<file path="src/rtl/memory_dumper.sv">
// Streams a block of words out of a synchronous-read program memory to a ready/valid consumer,
// flagging any word that holds the invalid trit code 2'b11.
module memory_dumper #(
    parameter int unsigned ADDR_WIDTH = 8,
    parameter int unsigned DATA_WIDTH = 18
) (
    input  logic                  clock,
    input  logic                  reset,
    input  logic                  start,
    input  logic [ADDR_WIDTH-1:0] base_addr,
    input  logic [ADDR_WIDTH:0]   word_count,
    output logic                  mem_read,
    output logic [ADDR_WIDTH-1:0] mem_addr,
    input  logic [DATA_WIDTH-1:0] mem_read_data,
    output logic                  out_valid,
    input  logic                  out_ready,
    output logic [DATA_WIDTH-1:0] out_data,
    output logic [ADDR_WIDTH-1:0] out_addr,
    output logic                  busy,
    output logic                  done,
    output logic                  bad_trit
);

    localparam int unsigned NumTrits = DATA_WIDTH / 2;
    localparam logic [ADDR_WIDTH:0] RemOne = {{ADDR_WIDTH{1'b0}}, 1'b1};

    typedef enum logic [2:0] {
        StIdle,
        StRead,
        StWait,
        StSend,
        StDone
    } state_e;

    state_e                state_q, state_d;
    logic [ADDR_WIDTH-1:0] addr_q, addr_d;
    logic [ADDR_WIDTH:0]   remaining_q, remaining_d;
    logic [DATA_WIDTH-1:0] data_q, data_d;
    logic [ADDR_WIDTH-1:0] out_addr_q, out_addr_d;
    logic                  bad_trit_q, bad_trit_d;
    logic                  word_bad;

    always_comb begin
        word_bad = 1'b0;
        for (int unsigned i = 0; i < NumTrits; i++) begin
            if (mem_read_data[2*i +: 2] == 2'b11) begin
                word_bad = 1'b1;
            end
        end
    end

    always_comb begin
        state_d     = state_q;
        addr_d      = addr_q;
        remaining_d = remaining_q;
        data_d      = data_q;
        out_addr_d  = out_addr_q;
        bad_trit_d  = bad_trit_q;
        mem_read    = 1'b0;
        out_valid   = 1'b0;
        busy        = 1'b0;
        done        = 1'b0;

        unique case (state_q)
            StIdle: begin
                if (start) begin
                    addr_d      = base_addr;
                    remaining_d = word_count;
                    bad_trit_d  = 1'b0;
                    state_d     = (word_count == '0) ? StDone : StRead;
                end
            end
            StRead: begin
                mem_read = 1'b1;
                busy     = 1'b1;
                state_d  = StWait;
            end
            StWait: begin
                busy       = 1'b1;
                data_d     = mem_read_data;
                out_addr_d = addr_q;
                if (word_bad) begin
                    bad_trit_d = 1'b1;
                end
                state_d = StSend;
            end
            StSend: begin
                busy      = 1'b1;
                out_valid = 1'b1;
                if (out_ready) begin
                    remaining_d = remaining_q - RemOne;
                    addr_d      = addr_q + 1'b1;
                    state_d     = (remaining_q == RemOne) ? StDone : StRead;
                end
            end
            StDone: begin
                done    = 1'b1;
                state_d = StIdle;
            end
            default: state_d = StIdle;
        endcase
    end

    always_ff @(posedge clock) begin
        if (reset) begin
            state_q     <= StIdle;
            addr_q      <= '0;
            remaining_q <= '0;
            data_q      <= '0;
            out_addr_q  <= '0;
            bad_trit_q  <= 1'b0;
        end else begin
            state_q     <= state_d;
            addr_q      <= addr_d;
            remaining_q <= remaining_d;
            data_q      <= data_d;
            out_addr_q  <= out_addr_d;
            bad_trit_q  <= bad_trit_d;
        end
    end

    // Address register doubles as the read address; it is only meaningful in READ.
    assign mem_addr = addr_q;
    assign out_data = data_q;
    assign out_addr = out_addr_q;
    assign bad_trit = bad_trit_q;

endmodule

</file>
<file path="config.mk">
export PLATFORM = ihp-sg13g2
export DESIGN_NAME = memory_dumper
export DESIGN_NICKNAME = d
export VERILOG_FILES = /design/src/rtl/memory_dumper.sv
export SDC_FILE = /design/constraint.sdc
export NUM_CORES = 1
export LEC_CHECK = 0
export BUFFER_PORTS_ARGS = -buffer_cell sg13g2_buf_2
export CORE_UTILIZATION = 50
export CTS_CLUSTER_DIAMETER = 120
export DETAILED_ROUTE_END_ITERATION = 10
export PLACE_DENSITY = 0.77
export SYNTH_ARGS = -nofsm -noshare
export SYNTH_HDL_FRONTEND = slang
export SYNTH_SLANG_ARGS = --single-unit
</file>
<file path="constraint.sdc">
create_clock -name clock -period 1.12 [get_ports clock]
set_input_delay 0.224 -clock clock [delete_from_list [all_inputs] [get_ports clock]]
set_output_delay 0.224 -clock clock [all_outputs]
set_load 0.1 [all_outputs]
</file>
==> results of run 1 <==
==> report_power, final <==
part	internal [uW]	total (uW)	switching, uW
logic	342	1010	667
clock network	358	743	385
registers	2430	2500	69.7
==> cell usage in the layout, fill, tap and decap left out, types with 11 or more instances in the layout <==
cell type and count:
sg13g2_buf_2 83, sg13g2_nor2b_1 11, sg13g2_o21ai_1 25, sg13g2_dfrbpq_1 40, sg13g2_buf_4 15, sg13g2_nor2_1 12, sg13g2_nand2_1 61, sg13g2_buf_1 39
sg13g2_tiehi 47, sg13g2_a21oi_1 48
==> final cells by class <==
| type | instances | area share, % |
|---|---|---|
| flip-flops and latches | 47 | 36.0 |
| tie cells | 47 | 5.31 |
| multi-input cells | 232 | 34.5 |
| clock inverters | 1 | 0.0847 |
| repair buffers | 130 | 20.4 |
| inverters | 9 | 0.960 |
| clock buffers | 15 | 2.71 |
==> final timing paths <==
path	from	to	slack [ns]	depth (start not counted)
worst max-delay path	state_q[2]$_SDFFE_PP0P_	out_valid	0.05	5
worst min-delay path	mem_read_data[4]	out_data[4]$_SDFFE_PP0P_	0.16	3
worst max register to register	state_q[0]$_SDFFE_PP0P_	remaining_q[4]$_SDFFE_PP0P_	0.05	6
worst min register to register	out_data[6]$_SDFFE_PP0P_	out_data[6]$_SDFFE_PP0P_	0.30	2
==> worst min-delay path, cell delays in order <==
cell and delay [ns]:
sg13g2_buf_2 0.06, sg13g2_nand2_1 0.03, sg13g2_a21oi_1 0.05
==> sequential cells by signal, indices dropped and copies added (netlist names) <==
register	cells
bad_trit	1
state_q	3
remaining_q	9
out_data	18
mem_addr	8
out_addr	8
==> repair_timing <==
action / in CTS / in global routing
pin swaps: 1 / 8
endpoints found under the setup margin: 4 / 50
hold buffers: 0 / 0
endpoints found under the hold margin: 0 / 0
setup buffers: 5 / 4
gates cloned: 0 / 0
resized for setup: 13 / 24
==> metrics by stage <==
stage / hold WS [ns] / cell area, sq um / util [%] / cells / worst slack [ns]
after global routing: 0.142 / 6430 / 69.8 / 481 / -0.0322
final: 0.163 / 6430 / 69.8 / 481 / 0.0482
after floorplan: 0.291 / 5170 / - / 356 / 0.00987
after global placement: 0.283 / 6010 / 65.2 / 457 / 0.0289
after CTS: 0.153 / 6280 / 68.2 / 478 / -0.00475
after detailed placement: 0.291 / 6010 / 65.2 / 457 / 0.0293
==> cells by family (layout without fill, tap and decap cells) <==
| logic type | Yosys count | count (layout) | share of synthesized area, % |
|---|---|---|---|
| AOI/OAI and AO/OA | 87 | 87 | 17.3 |
| buffers and inverters | 30 | 155 | 6.97 |
| DFF | 47 | 47 | 47.8 |
| muxes | 4 | 4 | 1.51 |
| other | 1 | 47 | 0.151 |
| and+or+nand+nor | 141 | 141 | 26.3 |
==> metal layers <==
layer   vias up  share of wire [%]  GRT usage [%]
Metal5        -                  0              0
Metal4        0                3.4              0
Metal3       77                 41           13.0
Metal2     1153                 56           22.6
Metal1     1402                  -              -
==> impl.org, run 1 <==
** Worst setup path
- Cell repeated most along the worst path :: sg13g2_buf_16
- Along the worst path, the maximum fanout reaches 3.
- For this run, the slowest stage of the critical path takes 0.19 ns.
- Crit start category :: flip-flop
- Data arrival time of the critical path :: about 0.85 ns
- Cells along the critical path :: nand3b_1 > buf_8 > buf_16 > inv_8 > buf_16
- The worst setup path is of the flip-flop to primary output kind.
- The critical path contains buffers and inverters numbering 4 combined.
- The slowest stage of the critical path is the sg13g2_dfrbpq_2 cell.
- Req. time, crit path :: 0.90 ns
- The kind of cell with the highest combined delay along the critical path is buffers and inverters.
- Worst setup EP type :: primary output

** Synthesis
- Yosys instantiated no cell more often than sg13g2_nand2_1.
- Post-synth design cell area :: 4820 sq um
- Total of flip-flops plus latches after synthesis :: 47
- Averaged over all synthesized cells, the footprint is ~16 sq um.
- Area leader, netlist :: sg13g2_dfrbpq_1
- Of the synthesized area, sequential elements account for a little under half.
- The most used flip-flop cell after synthesis is sg13g2_dfrbpq_1.
- The commonest cells after synthesis are 61 x sg13g2_nand2_1, 48 x sg13g2_a21oi_1, 47 x sg13g2_dfrbpq_1.
- Number of distinct standard cells referenced by the synthesized netlist :: 32
- Synthesis produced 310 cells.
- Warnings from Yosys :: 1
- Of the post-synthesis cell area, the dominant cell type holds a little under half.
- By area the synthesized netlist is led by sg13g2_dfrbpq_1 48%, sg13g2_nand2_1 9.2%, sg13g2_a21oi_1 9.0%.

** Detailed routing
- The routed design has roughly 11000 um of wire.
- Post-route DRC violation count :: 0
- Sum of routed wire segments on Metal2 :: just over 6000 um
- In this run the remaining antenna-violating nets after routing total 0.
- Via Count :: roughly 2600
- Length of the first detailed-routing pass in iterations :: 4
- After detailed routing, the number of vias per cell comes to about 5.5.
- In this run, the number of DRC markers left after iteration 0 of detailed routing was around 190.
- After detailed routing, the Metal4 layer carries ~370 um of wire.
- After detailed routing, the Metal3 layer carries 4450 um of wire.
- WL per Instance :: 22.6 um

** Global route
- Global-route wire length before repair :: roughly 17000 um
- The initial antenna violation count came to 0.
- Vias in the first global route :: approximately 2800
- GRT Total Usage :: 8.62%
- Summed over all layers, the global routing overflow is 0.
- Largest net degree at the start of global routing :: 9

** Floorplan
- For this floorplan the total number of well-tap instances is 0.
- Die H :: ~130 um
- During I/O placement, the number of pins put on the boundary was 78.
- The floorplan step defined a die boundary enclosing about 18000 sq um.
- Standard-cell row count :: 25
- Horizontal die dimension :: around 130 um
- Core outline area :: about 9200 sq um
- Starting utilization of the core area :: 52.3%

** Clocking
- In this run, CTS created clock tree buffers numbering 9.
- CTS tree :: done
- Clock H-tree levels :: 3
- The clock passes through at most 2 buffers.
- Clock tree synthesis selected as its root buffer the cell sg13g2_buf_4.
- CTS saw 47 sinks.
- Clock latency reported for the late side of the worst-skew pair :: about 0.24 ns
- After clock tree synthesis, the clock-pin slew on the worst setup and hold paths is approximately 0.05 ns.

** STA
- Final count of pins violating max slew :: 0
- Skew final :: 0.00978 ns
- At the pin with the least slew margin, the transition time is about 0.26 ns.
- Setup total negative slack on the finished layout was measured at 0 ns.
- For the finished layout, the period the worst path requires is between 1 and 1.5 ns.
- Final period util :: 95.7%
- Final setup vio count :: 0
- The number of max-fanout violations in the final report came to 0.
- Setup repair after global routing missed its margin :: true
- The hold violation count in the final report came to 0.
- Based on the critical path, the design can be clocked at up to about 930 MHz.
- Measured against its own limit, the worst slew margin works out to 89.5%.

** Layout
- Counting the fill cells in the layout gives between 400 and 500.
- Relative to the synthesized area, the layout overhead comes to 33.5%.
- Final nets :: 515
- 0 antenna diodes ended up in the layout.
- Summing all multi-input logic gate instances after layout gives between 2000 and 2500 sq um.
- Of the cells placed in the final design, the portion with a size suffix greater than 1 is between 20% and 30%.
- Registers take about 2300 sq um.

** Job
- The tool flagged a number of max-cap violations equal to 0.

** Placement
- DP HPWL :: around 8700 um
- Weighted congestion at the end of routability-driven global placement :: around 0.53
- # port buffers :: 77

** Power
- Across the VDD grid, the largest voltage drop is roughly 8.0 mV.
- P per Cell Area :: between 600 and 700 nW/um^2
- Overall power consumption after layout is estimated at about 4200 uW.
- The analysis attributes to cell leakage a power of between 0.2 and 0.25 uW.

** Worst hold path
- Worst hold path class :: input pin to flip-flop

** Outcome
- Status :: completed
Note: power is estimated with default switching activity, not from simulation.
==> inputs of run 2 (changes only) <==
SETUP_SLACK_MARGIN = 0.2   (was not set)
==> run 2 against run 1 <==
Sequential power about the same. Setup slack got worse by 0.0097 ns. Non-clock buffer count increased by 11. Clock skew shrank 0.0016 ns. Clock power decreased by 0.8%. Total power up 4.0%. Cell count rose by 2.3%. Count of clock-buffer cells in the layout stayed put. Wire length rose by 3.6%. Global-route usage grew 0.069 points. Combinational power grew 16%. Critical endpoint is now mem_read. Largest cell class unchanged.
==> impl.org, run 2 (same netlist as run 1, synthesis figures left out) <==
** Worst setup path
- Worst-case register-to-register setup slack :: 0.06 ns (was 0.05 ns)
- Critical-path top delay cell :: sg13g2_dfrbpq_2 (unchanged)
- The data arrival time of the critical path is 0.86 ns (was 0.85 ns).
- Worst R2R Path Depth :: 7 (was 6)
- Cells along the critical path: nor2b_2 > nor2b_2 > buf_8 (was nand3b_1 > buf_8 > buf_16 > inv_8 > buf_16).
- The gate family responsible for the most delay along the worst path is simple AND/OR/NAND/NOR gates (was buffers and inverters).
- The maximum fanout along the worst path is 8 (was 3).
- The critical path data required time came to 0.90 ns (about the same).
- Reg2Reg Capture Point :: mem_addr[0]$_SDFFE_PP0P_ (was remaining_q[4]$_SDFFE_PP0P_)
- Stage delay of the slowest cell on the critical path :: 0.23 ns (was 0.19 ns)
- Crit path kind :: flip-flop to primary output (unchanged)
- Reg2reg start :: state_q[1]$_SDFFE_PP0P_ (was state_q[0]$_SDFFE_PP0P_)
- Cell repeated most along the worst path :: sg13g2_nor2b_2 (was sg13g2_buf_16)
- Crit start category :: flip-flop (unchanged)
- The buffering stage count on the worst path with inverters included is 1 (was 4).
- The endpoint kind of the worst setup timing path is a primary output (unchanged).

** Placement
- The final weighted congestion in routability-driven placement came to 0.538 (was 0.529).
- DP HPWL :: 8510 um (was 8720 um)
- The placement-stage cell area came to 6130 sq um (was 6010 sq um).
- The number of buffers added on ports was 77 (unchanged).
- Setup slack at placement :: -0.0104 ns (was 0.0293 ns)

** STA
- Setup repair after global routing missed its margin :: true (unchanged)
- The minimum clock period after layout was 1.08 ns (was 1.07 ns).
- Final period util :: 96.6% (was 95.7%)
- The worst relative slew slack came to 85.6% (was 89.5%).
- Final setup vio count :: 0 (unchanged)
- The number of max-fanout violations in the final report was 0 (unchanged).
- The total negative slack came to 0 ns (unchanged).
- Skew final :: 0.00813 ns (was 0.00978 ns)
- The least setup slack across all paths after layout is 0.0385 ns (was 0.0482 ns).
- Highest clock rate :: 925 MHz (was 933 MHz)
- Final count of pins violating max slew :: 0 (unchanged)
- The transition time at the pin with the least slew margin was 0.361 ns (was 0.264 ns).
- Final hold viol count :: 0 (unchanged)

** Floorplan
- Core outline area :: 9210 sq um (unchanged)
- The starting density of the core is 52.3% (unchanged).
- The count of boundary I/O pins was 78 (unchanged).
- The number of core rows came to 25 (unchanged).
- The die footprint came to 17700 sq um (unchanged).
- Horizontal die dimension :: 133 um (unchanged)
- Die H :: 133 um (unchanged)
- Tapcell count :: 0 (unchanged)

** Layout
- Number of diodes :: 0 (unchanged)
- Synthesis-to-finish area growth :: 44.2% (was 33.5%)
- Commonest non-fill, non-tap cells in the layout :: 70 x sg13g2_buf_2, 60 x sg13g2_nand2_1, 47 x sg13g2_tiehi (was 83 x sg13g2_buf_2, 61 x sg13g2_nand2_1, 48 x sg13g2_a21oi_1)
- Final nets :: 526 (was 515)
- The filler cell count in the final layout is 434 (was 457).
- Most common cell after layout, fill and taps aside :: sg13g2_buf_2 (unchanged)
- The share of final-layout standard cells stronger than drive strength 1 is 31.1% (was 27.2%).
- Flip-flop count of the largest register, all copies and words added :: 18 (unchanged)
- The end-of-flow core utilization is 75.4% (was 69.8%).
- The design area is 6940 sq um (was 6430 sq um).

** Clocking
- Number of buffers inserted during clock tree synthesis :: 9 (unchanged)
- The sink count of the clock tree came to 47 (unchanged).
- The deepest clock path buffer count came to 2 (unchanged).
- Clock latency reported for the late side of the worst-skew pair :: 0.23 ns (was 0.24 ns)
- The H-tree depth reported by CTS was 3 (unchanged).
- Root buffer cell :: sg13g2_buf_4 (unchanged)
- The clock-pin slew on the worst setup and hold paths is 0.05 ns (about the same).
- The CTS tree is done (unchanged).

** Global route
- The number of global-route vias before repair came to 2702 (was 2781).
- GRT Total Usage :: 8.69% (was 8.62%)
- The wire length of the first global-routing pass is 17300 um (was 17200 um).
- The aggregate global routing overflow was 0 (unchanged).
- The largest net degree at the start of global routing came to 9 (unchanged).
- Antenna violations before repair :: 0 (unchanged)

** Detailed routing
- Post-route DRC violation count :: 0 (unchanged)
- The average wire length per cell after detail routing came to 22.9 um (was 22.6 um).
- Via Count :: 2709 (was 2632)
- Per-cell via count in the routed design :: 5.51 (was 5.47)
- Violation count after the first detailed-routing iteration :: 148 (was 185)
- The total wire length after detailed routing came to 11300 um (was 10900 um).
- The antenna violation net count after detailed routing came to 0 (unchanged).
- The first-pass iteration count of the detailed router was 4 (unchanged).

** Power
- The switching power came to 1160 uW (was 1120 uW).
- Reg power frac :: 57.0% (was 58.8%)
- The clock power share was 16.7% (was 17.5%).
- Sum of internal, switching and leakage power :: 4420 uW (was 4250 uW)
- Internal Dissipation :: 3260 uW (was 3130 uW)
- P per Cell Area :: 636 nW/um^2 (was 661 nW/um^2)
- The switching share of power is 26.2% (was 26.4%).
- The worst-case vdd ir drop came to 7.14 mV (was 8.00 mV).
- Leakage power :: 0.192 uW (was 0.211 uW)
- The portion of total power attributed to combinational logic was 26.4% (was 23.7%).

** Job
- The max-cap check violation count is 0 (unchanged).

** Worst hold path
- Critical hold path startpoint :: mem_read_data[4] (unchanged)
- The class of the tightest hold or removal check was input pin to flip-flop (unchanged).
- Hold Path End :: out_data[4]$_SDFFE_PP0P_ (unchanged)
- The number of stages on the worst hold path came to 3 (unchanged).

** Outcome
- Status: completed (unchanged).
==> run 2: cell types whose count changed in the layout (fill, tap and decap cells not counted), moves of 5 or more <==
cell	previous run	this run
sg13g2_a21oi_1	48	43
sg13g2_buf_2	83	70
sg13g2_buf_8	6	17
sg13g2_dfrbpq_1	40	34
sg13g2_a21oi_2	0	5
sg13g2_buf_16	2	7
sg13g2_buf_4	15	22
sg13g2_dfrbpq_2	7	13
==> run 2: how the worst max path moves through the flow <==
stage | startpoint | endpoint | slack, ns | cells past startpoint
after floorplan | mem_addr[0]$_SDFFE_PP0P_ | mem_addr[6]$_SDFFE_PP0P_ | 0.02 | 4
after global placement | state_q[2]$_SDFFE_PP0P_ | remaining_q[0]$_SDFFE_PP0P_ | 0.05 | 6
after detailed placement | state_q[2]$_SDFFE_PP0P_ | remaining_q[0]$_SDFFE_PP0P_ | -0.01 | 6
after CTS | state_q[0]$_SDFFE_PP0P_ | mem_read | 0.04 | 3
after global routing | state_q[0]$_SDFFE_PP0P_ | mem_read | -0.04 | 3
final | state_q[0]$_SDFFE_PP0P_ | mem_read | 0.04 | 3
==> run 2: what timing repair did <==
action	4_1_cts	5_1_grt
hold buffers	0	0
pin swaps	21	17
endpoints found under the hold margin	0	0
gates resized for setup	43	26
setup buffers	14	3
endpoints found under the setup margin	56	61
==> run 2: per-stage QoR <==
step           instances  hold WS (ns)
3_3_place_gp         459         0.282
4_1_cts              489         0.158
6_report             492         0.174
2_1_floorplan        356         0.291
3_5_place_dp         459         0.288
5_1_grt              492         0.148
==> run 2: cell type report <==
cell class / instances / area (sq um) / area share (%)
flip-flops and latches: 47 / 2330 / 33.5
multi-input cells: 232 / 2250 / 32.3
repair buffers: 141 / 1790 / 25.8
tie cells: 47 / 341 / 4.91
clock buffers: 15 / 174 / 2.51
inverters: 9 / 61.7 / 0.888
clock inverters: 1 / 5.44 / 0.0784
==> run 2: metal layers <==
layer / routed length (um) / track usage (%) / vias to the layer above
Metal1: - / - / 1424
Metal5: 0 / 0 / -
Metal4: 627 / 0.319 / 0
Metal3: 4440 / 12.3 / 111
Metal2: 6190 / 23.6 / 1174
==> run 2: power by group through the flow <==
stage | combinational, uW | sequential [uW] | clock [uW]
floorplan | 438 | 2790 | 0
global placement | 940 | 2530 | 0
detailed placement | 956 | 2540 | 0
CTS | 1090 | 2500 | 760
global route | 1240 | 2530 | 827
finish | 1170 | 2520 | 737
==> run 2: worst reg2reg max path, stage by stage, from the launching register on <==
cell and delay (ns):
sg13g2_dfrbpq_2 0.24, sg13g2_nand3b_1 0.13, sg13g2_buf_4 0.13, sg13g2_buf_16 0.09, sg13g2_buf_16 0.07, sg13g2_nor2b_1 0.07, sg13g2_or3_1 0.15, sg13g2_a21oi_2 0.06
==> inputs of run 3 (changes only) <==
MAX_ROUTING_LAYER = Metal4   (was not set)
==> run 3 against run 2 <==
Fmax is 0.17% higher. Register-to-register slack barely moved. Setup slack improved by 0.0018 ns. Largest cell class unchanged.
==> impl.org, run 3 (same netlist as run 1, synthesis figures left out) <==
** Global route
- The aggregate global routing overflow was 0 (unchanged).
- The initial antenna violation count came to 0 (unchanged).
- The number of global-route vias before repair came to 2731 (was 2702).
- The wire length of the first global-routing pass came to 17300 um (about the same).
- GRT Total Usage :: 12.1% (was 8.69%)
- Largest net degree at the start of global routing :: 9 (unchanged)

** Power
- The portion of total power attributed to combinational logic came to 26.3% (was 26.4%).
- Worst vdd ir :: 7.12 mV (was 7.14 mV)
- The clock power share was 16.7% (about the same).
- Reg power frac :: 56.9% (was 57.0%)
- The reported leakage power is 0.192 uW (unchanged).
- Psw :: 1160 uW (about the same)
- Internal Dissipation :: 3260 uW (about the same)
- The total power per unit cell area came to 637 nW/um^2 (was 636 nW/um^2).
- Switching part of the total power :: 26.3% (was 26.2%)

** Placement
- The half-perimeter wire length after detailed placement was 8510 um (unchanged).
- The number of buffers added on ports came to 77 (unchanged).
- Setup slack at placement :: -0.0104 ns (unchanged)
- The final weighted congestion in routability-driven placement was 0.671 (was 0.538).

** Worst setup path
- The endpoint kind of the worst setup timing path was a primary output (unchanged).
- The gate family responsible for the most delay along the worst path is simple AND/OR/NAND/NOR gates (unchanged).
- Reg2Reg Capture Point :: mem_addr[0]$_SDFFE_PP0P_ (unchanged)
- Cells along the critical path: nor2b_2 > nor2b_2 > buf_8 (unchanged).
- The critical path data required time was 0.90 ns (about the same).
- The number of cells on the worst reg-to-reg path came to 7 (unchanged).
- The delay of the slowest cell on the worst path is 0.23 ns (about the same).
- Crit path kind :: flip-flop to primary output (unchanged)
- The start of the worst register-to-register path was state_q[1]$_SDFFE_PP0P_ (unchanged).
- Crit start category :: flip-flop (unchanged)
- The cell with the largest stage delay on the worst path is sg13g2_dfrbpq_2 (unchanged).
- Worst-case register-to-register setup slack :: 0.05 ns (was 0.06 ns)
- Cell repeated most along the worst path :: sg13g2_nor2b_2 (unchanged)
- Crit-path max FO :: 8 (unchanged)
- WP buf/inv :: 1 (unchanged)
- Data arrival time of the critical path :: 0.86 ns (about the same)

** Floorplan
- The die extent in y is 133 um (unchanged).
- The tap cell count was 0 (unchanged).
- The count of boundary I/O pins is 78 (unchanged).
- Standard-cell row count :: 25 (unchanged)
- Starting utilization of the core area :: 52.3% (unchanged)
- DIE AREA :: 17700 sq um (unchanged)
- The standard cell core area is 9210 sq um (unchanged).
- The width of the die was 133 um (unchanged).

** Worst hold path
- The number of stages on the worst hold path is 3 (unchanged).
- The class of the tightest hold or removal check is input pin to flip-flop (unchanged).
- Critical hold path startpoint :: mem_read_data[4] (unchanged)
- The destination of the worst hold path is out_data[4]$_SDFFE_PP0P_ (unchanged).

** Layout
- Layout filler cell count :: 434 (unchanged)
- Commonest non-fill, non-tap cells in the layout :: 70 x sg13g2_buf_2, 60 x sg13g2_nand2_1, 47 x sg13g2_tiehi (unchanged)
- Number of diodes :: 0 (unchanged)
- Register area :: 2330 sq um (unchanged)
- Flip-flop count of the largest register, all copies and words added :: 18 (unchanged)
- Multi-input combinational cell area :: 2250 sq um (unchanged)
- Final nets :: 526 (unchanged)
- Most common cell after layout, fill and taps aside :: sg13g2_buf_2 (unchanged)
- Proportion of layout cells with a drive suffix above 1 :: 31.1% (unchanged)
- Final core utilization :: 75.4% (unchanged)
- Synthesis-to-finish area growth :: 44.2% (unchanged)

** Clocking
- The H-tree depth reported by CTS was 3 (unchanged).
- The quantity of hold-fixing buffers added after cts is 0 (unchanged).
- Clock transition time at the flip-flop clock pins of the worst setup and hold paths :: 0.05 ns (about the same)
- CTS tree :: done (unchanged)
- Number of sinks handled by clock tree synthesis :: 47 (unchanged)
- The deepest clock path buffer count was 2 (unchanged).
- Number of buffers inserted during clock tree synthesis :: 9 (unchanged)
- Clock latency reported for the late side of the worst-skew pair :: 0.23 ns (about the same)
- Root buffer cell :: sg13g2_buf_4 (unchanged)

** STA
- Clock period minus final worst setup slack :: 1.08 ns (about the same)
- The hold violation count in the final report is 0 (unchanged).
- Final WS setup :: 0.0403 ns (was 0.0385 ns)
- The worst relative slew slack came to 86.1% (was 85.6%).
- The fmax came to 926 MHz (was 925 MHz).
- Final period util :: 96.4% (was 96.6%)
- The count of pins over their slew limit is 0 (unchanged).
- Pins over their fanout limit :: 0 (unchanged)
- Skew final :: 0.00822 ns (was 0.00813 ns)
- Setup repair after global routing missed its margin :: true (unchanged)
- Worst hold slack :: 0.175 ns (was 0.174 ns)
- Actual transition at the worst max-transition pin :: 0.349 ns (was 0.361 ns)
- The final-report setup violation count is 0 (unchanged).

** Outcome
- Status :: completed (unchanged)

** Detailed routing
- The first-pass iteration count of the detailed router was 4 (unchanged).
- Number of antenna-violating nets in the routed design :: 0 (unchanged)
- The number of vias in the routed layout came to 2695 (was 2709).
- Routed WL :: 11300 um (about the same)
- WL per Instance :: 23.0 um (was 22.9 um)
- Per-cell via count in the routed design :: 5.48 (was 5.51)
- Post-route DRC violation count :: 0 (unchanged)
- The number of design-rule violations left by the first detailed-router iteration is 155 (was 148).

** Job
- The max-cap check violation count came to 0 (unchanged).
## run 3: cell counts in the layout (fill, tap and decap cells not counted)
Identical to the previous run, type by type.
## run 3: layout make-up
type | instances | area share [%]
tie | 47 | 4.91
sequential | 47 | 33.5
multi-input combinational | 232 | 32.3
clock buffer | 15 | 2.51
inverter | 9 | 0.888
timing repair buffer | 141 | 25.8
clock inverter | 1 | 0.0784
## run 3: power by group through the flow
stage	Sequential [uW]	Combinational (uW)	Clock, uW
6_report	2520	1160	740
5_1_grt	2530	1240	829
4_1_cts	2500	1090	760
3_5_place_dp	2540	956	0
3_3_place_gp	2530	940	0
2_1_floorplan	2790	438	0
## run 3: repair_timing
| action | CTS | global route |
|---|---|---|
| gates resized for setup | 43 | 26 |
| pin swaps | 21 | 17 |
| setup buffers | 14 | 3 |
| endpoints found under the setup margin | 56 | 61 |
| endpoints found under the hold margin | 0 | 0 |
## run 3: per-layer routing
metal / GRT usage, % / vias up / routed length (um) / share of wire (%)
Metal4: 0.531 / 0 / 448 / 4.0
Metal3: 12.3 / 90 / 4520 / 40
Metal1: - / 1427 / - / -
Metal5: - / - / 0 / 0
Metal2: 23.5 / 1178 / 6340 / 56
## run 3: per-stage QoR
| stage | power (uW) | cell area (sq um) | std cells | setup TNS [ns] |
|---|---|---|---|---|
| after detailed placement | 3490 | 6130 | 459 | -0.0121 |
| after global routing | 4590 | 6940 | 492 | -0.378 |
| final | 4420 | 6940 | 492 | 0 |
| after global placement | 3470 | 6130 | 459 | 0 |
| after floorplan | 3220 | 5190 | 356 | 0 |
| after CTS | 4350 | 6740 | 489 | 0 |
## run 3: worst max-delay path by stage
| stage | slack, ns | start | to | depth (start not counted) |
|---|---|---|---|---|
| after floorplan | 0.02 | mem_addr[0]$_SDFFE_PP0P_ | mem_addr[6]$_SDFFE_PP0P_ | 4 |
| after global placement | 0.05 | state_q[2]$_SDFFE_PP0P_ | remaining_q[0]$_SDFFE_PP0P_ | 6 |
| after detailed placement | -0.01 | state_q[2]$_SDFFE_PP0P_ | remaining_q[0]$_SDFFE_PP0P_ | 6 |
| final | 0.04 | state_q[0]$_SDFFE_PP0P_ | mem_read | 3 |
| after CTS | 0.04 | state_q[0]$_SDFFE_PP0P_ | mem_read | 3 |
| after global routing | -0.04 | state_q[0]$_SDFFE_PP0P_ | mem_read | 3 |
## run 3: worst reg2reg max path: cells and delay by family (launching register included)
kind	cells	stage delay (ns)
buffers and inverters	3	0.29
AO/OA/AOI/OAI	1	0.06
flip-flops	1	0.24
AND/OR/NAND/NOR	3	0.36
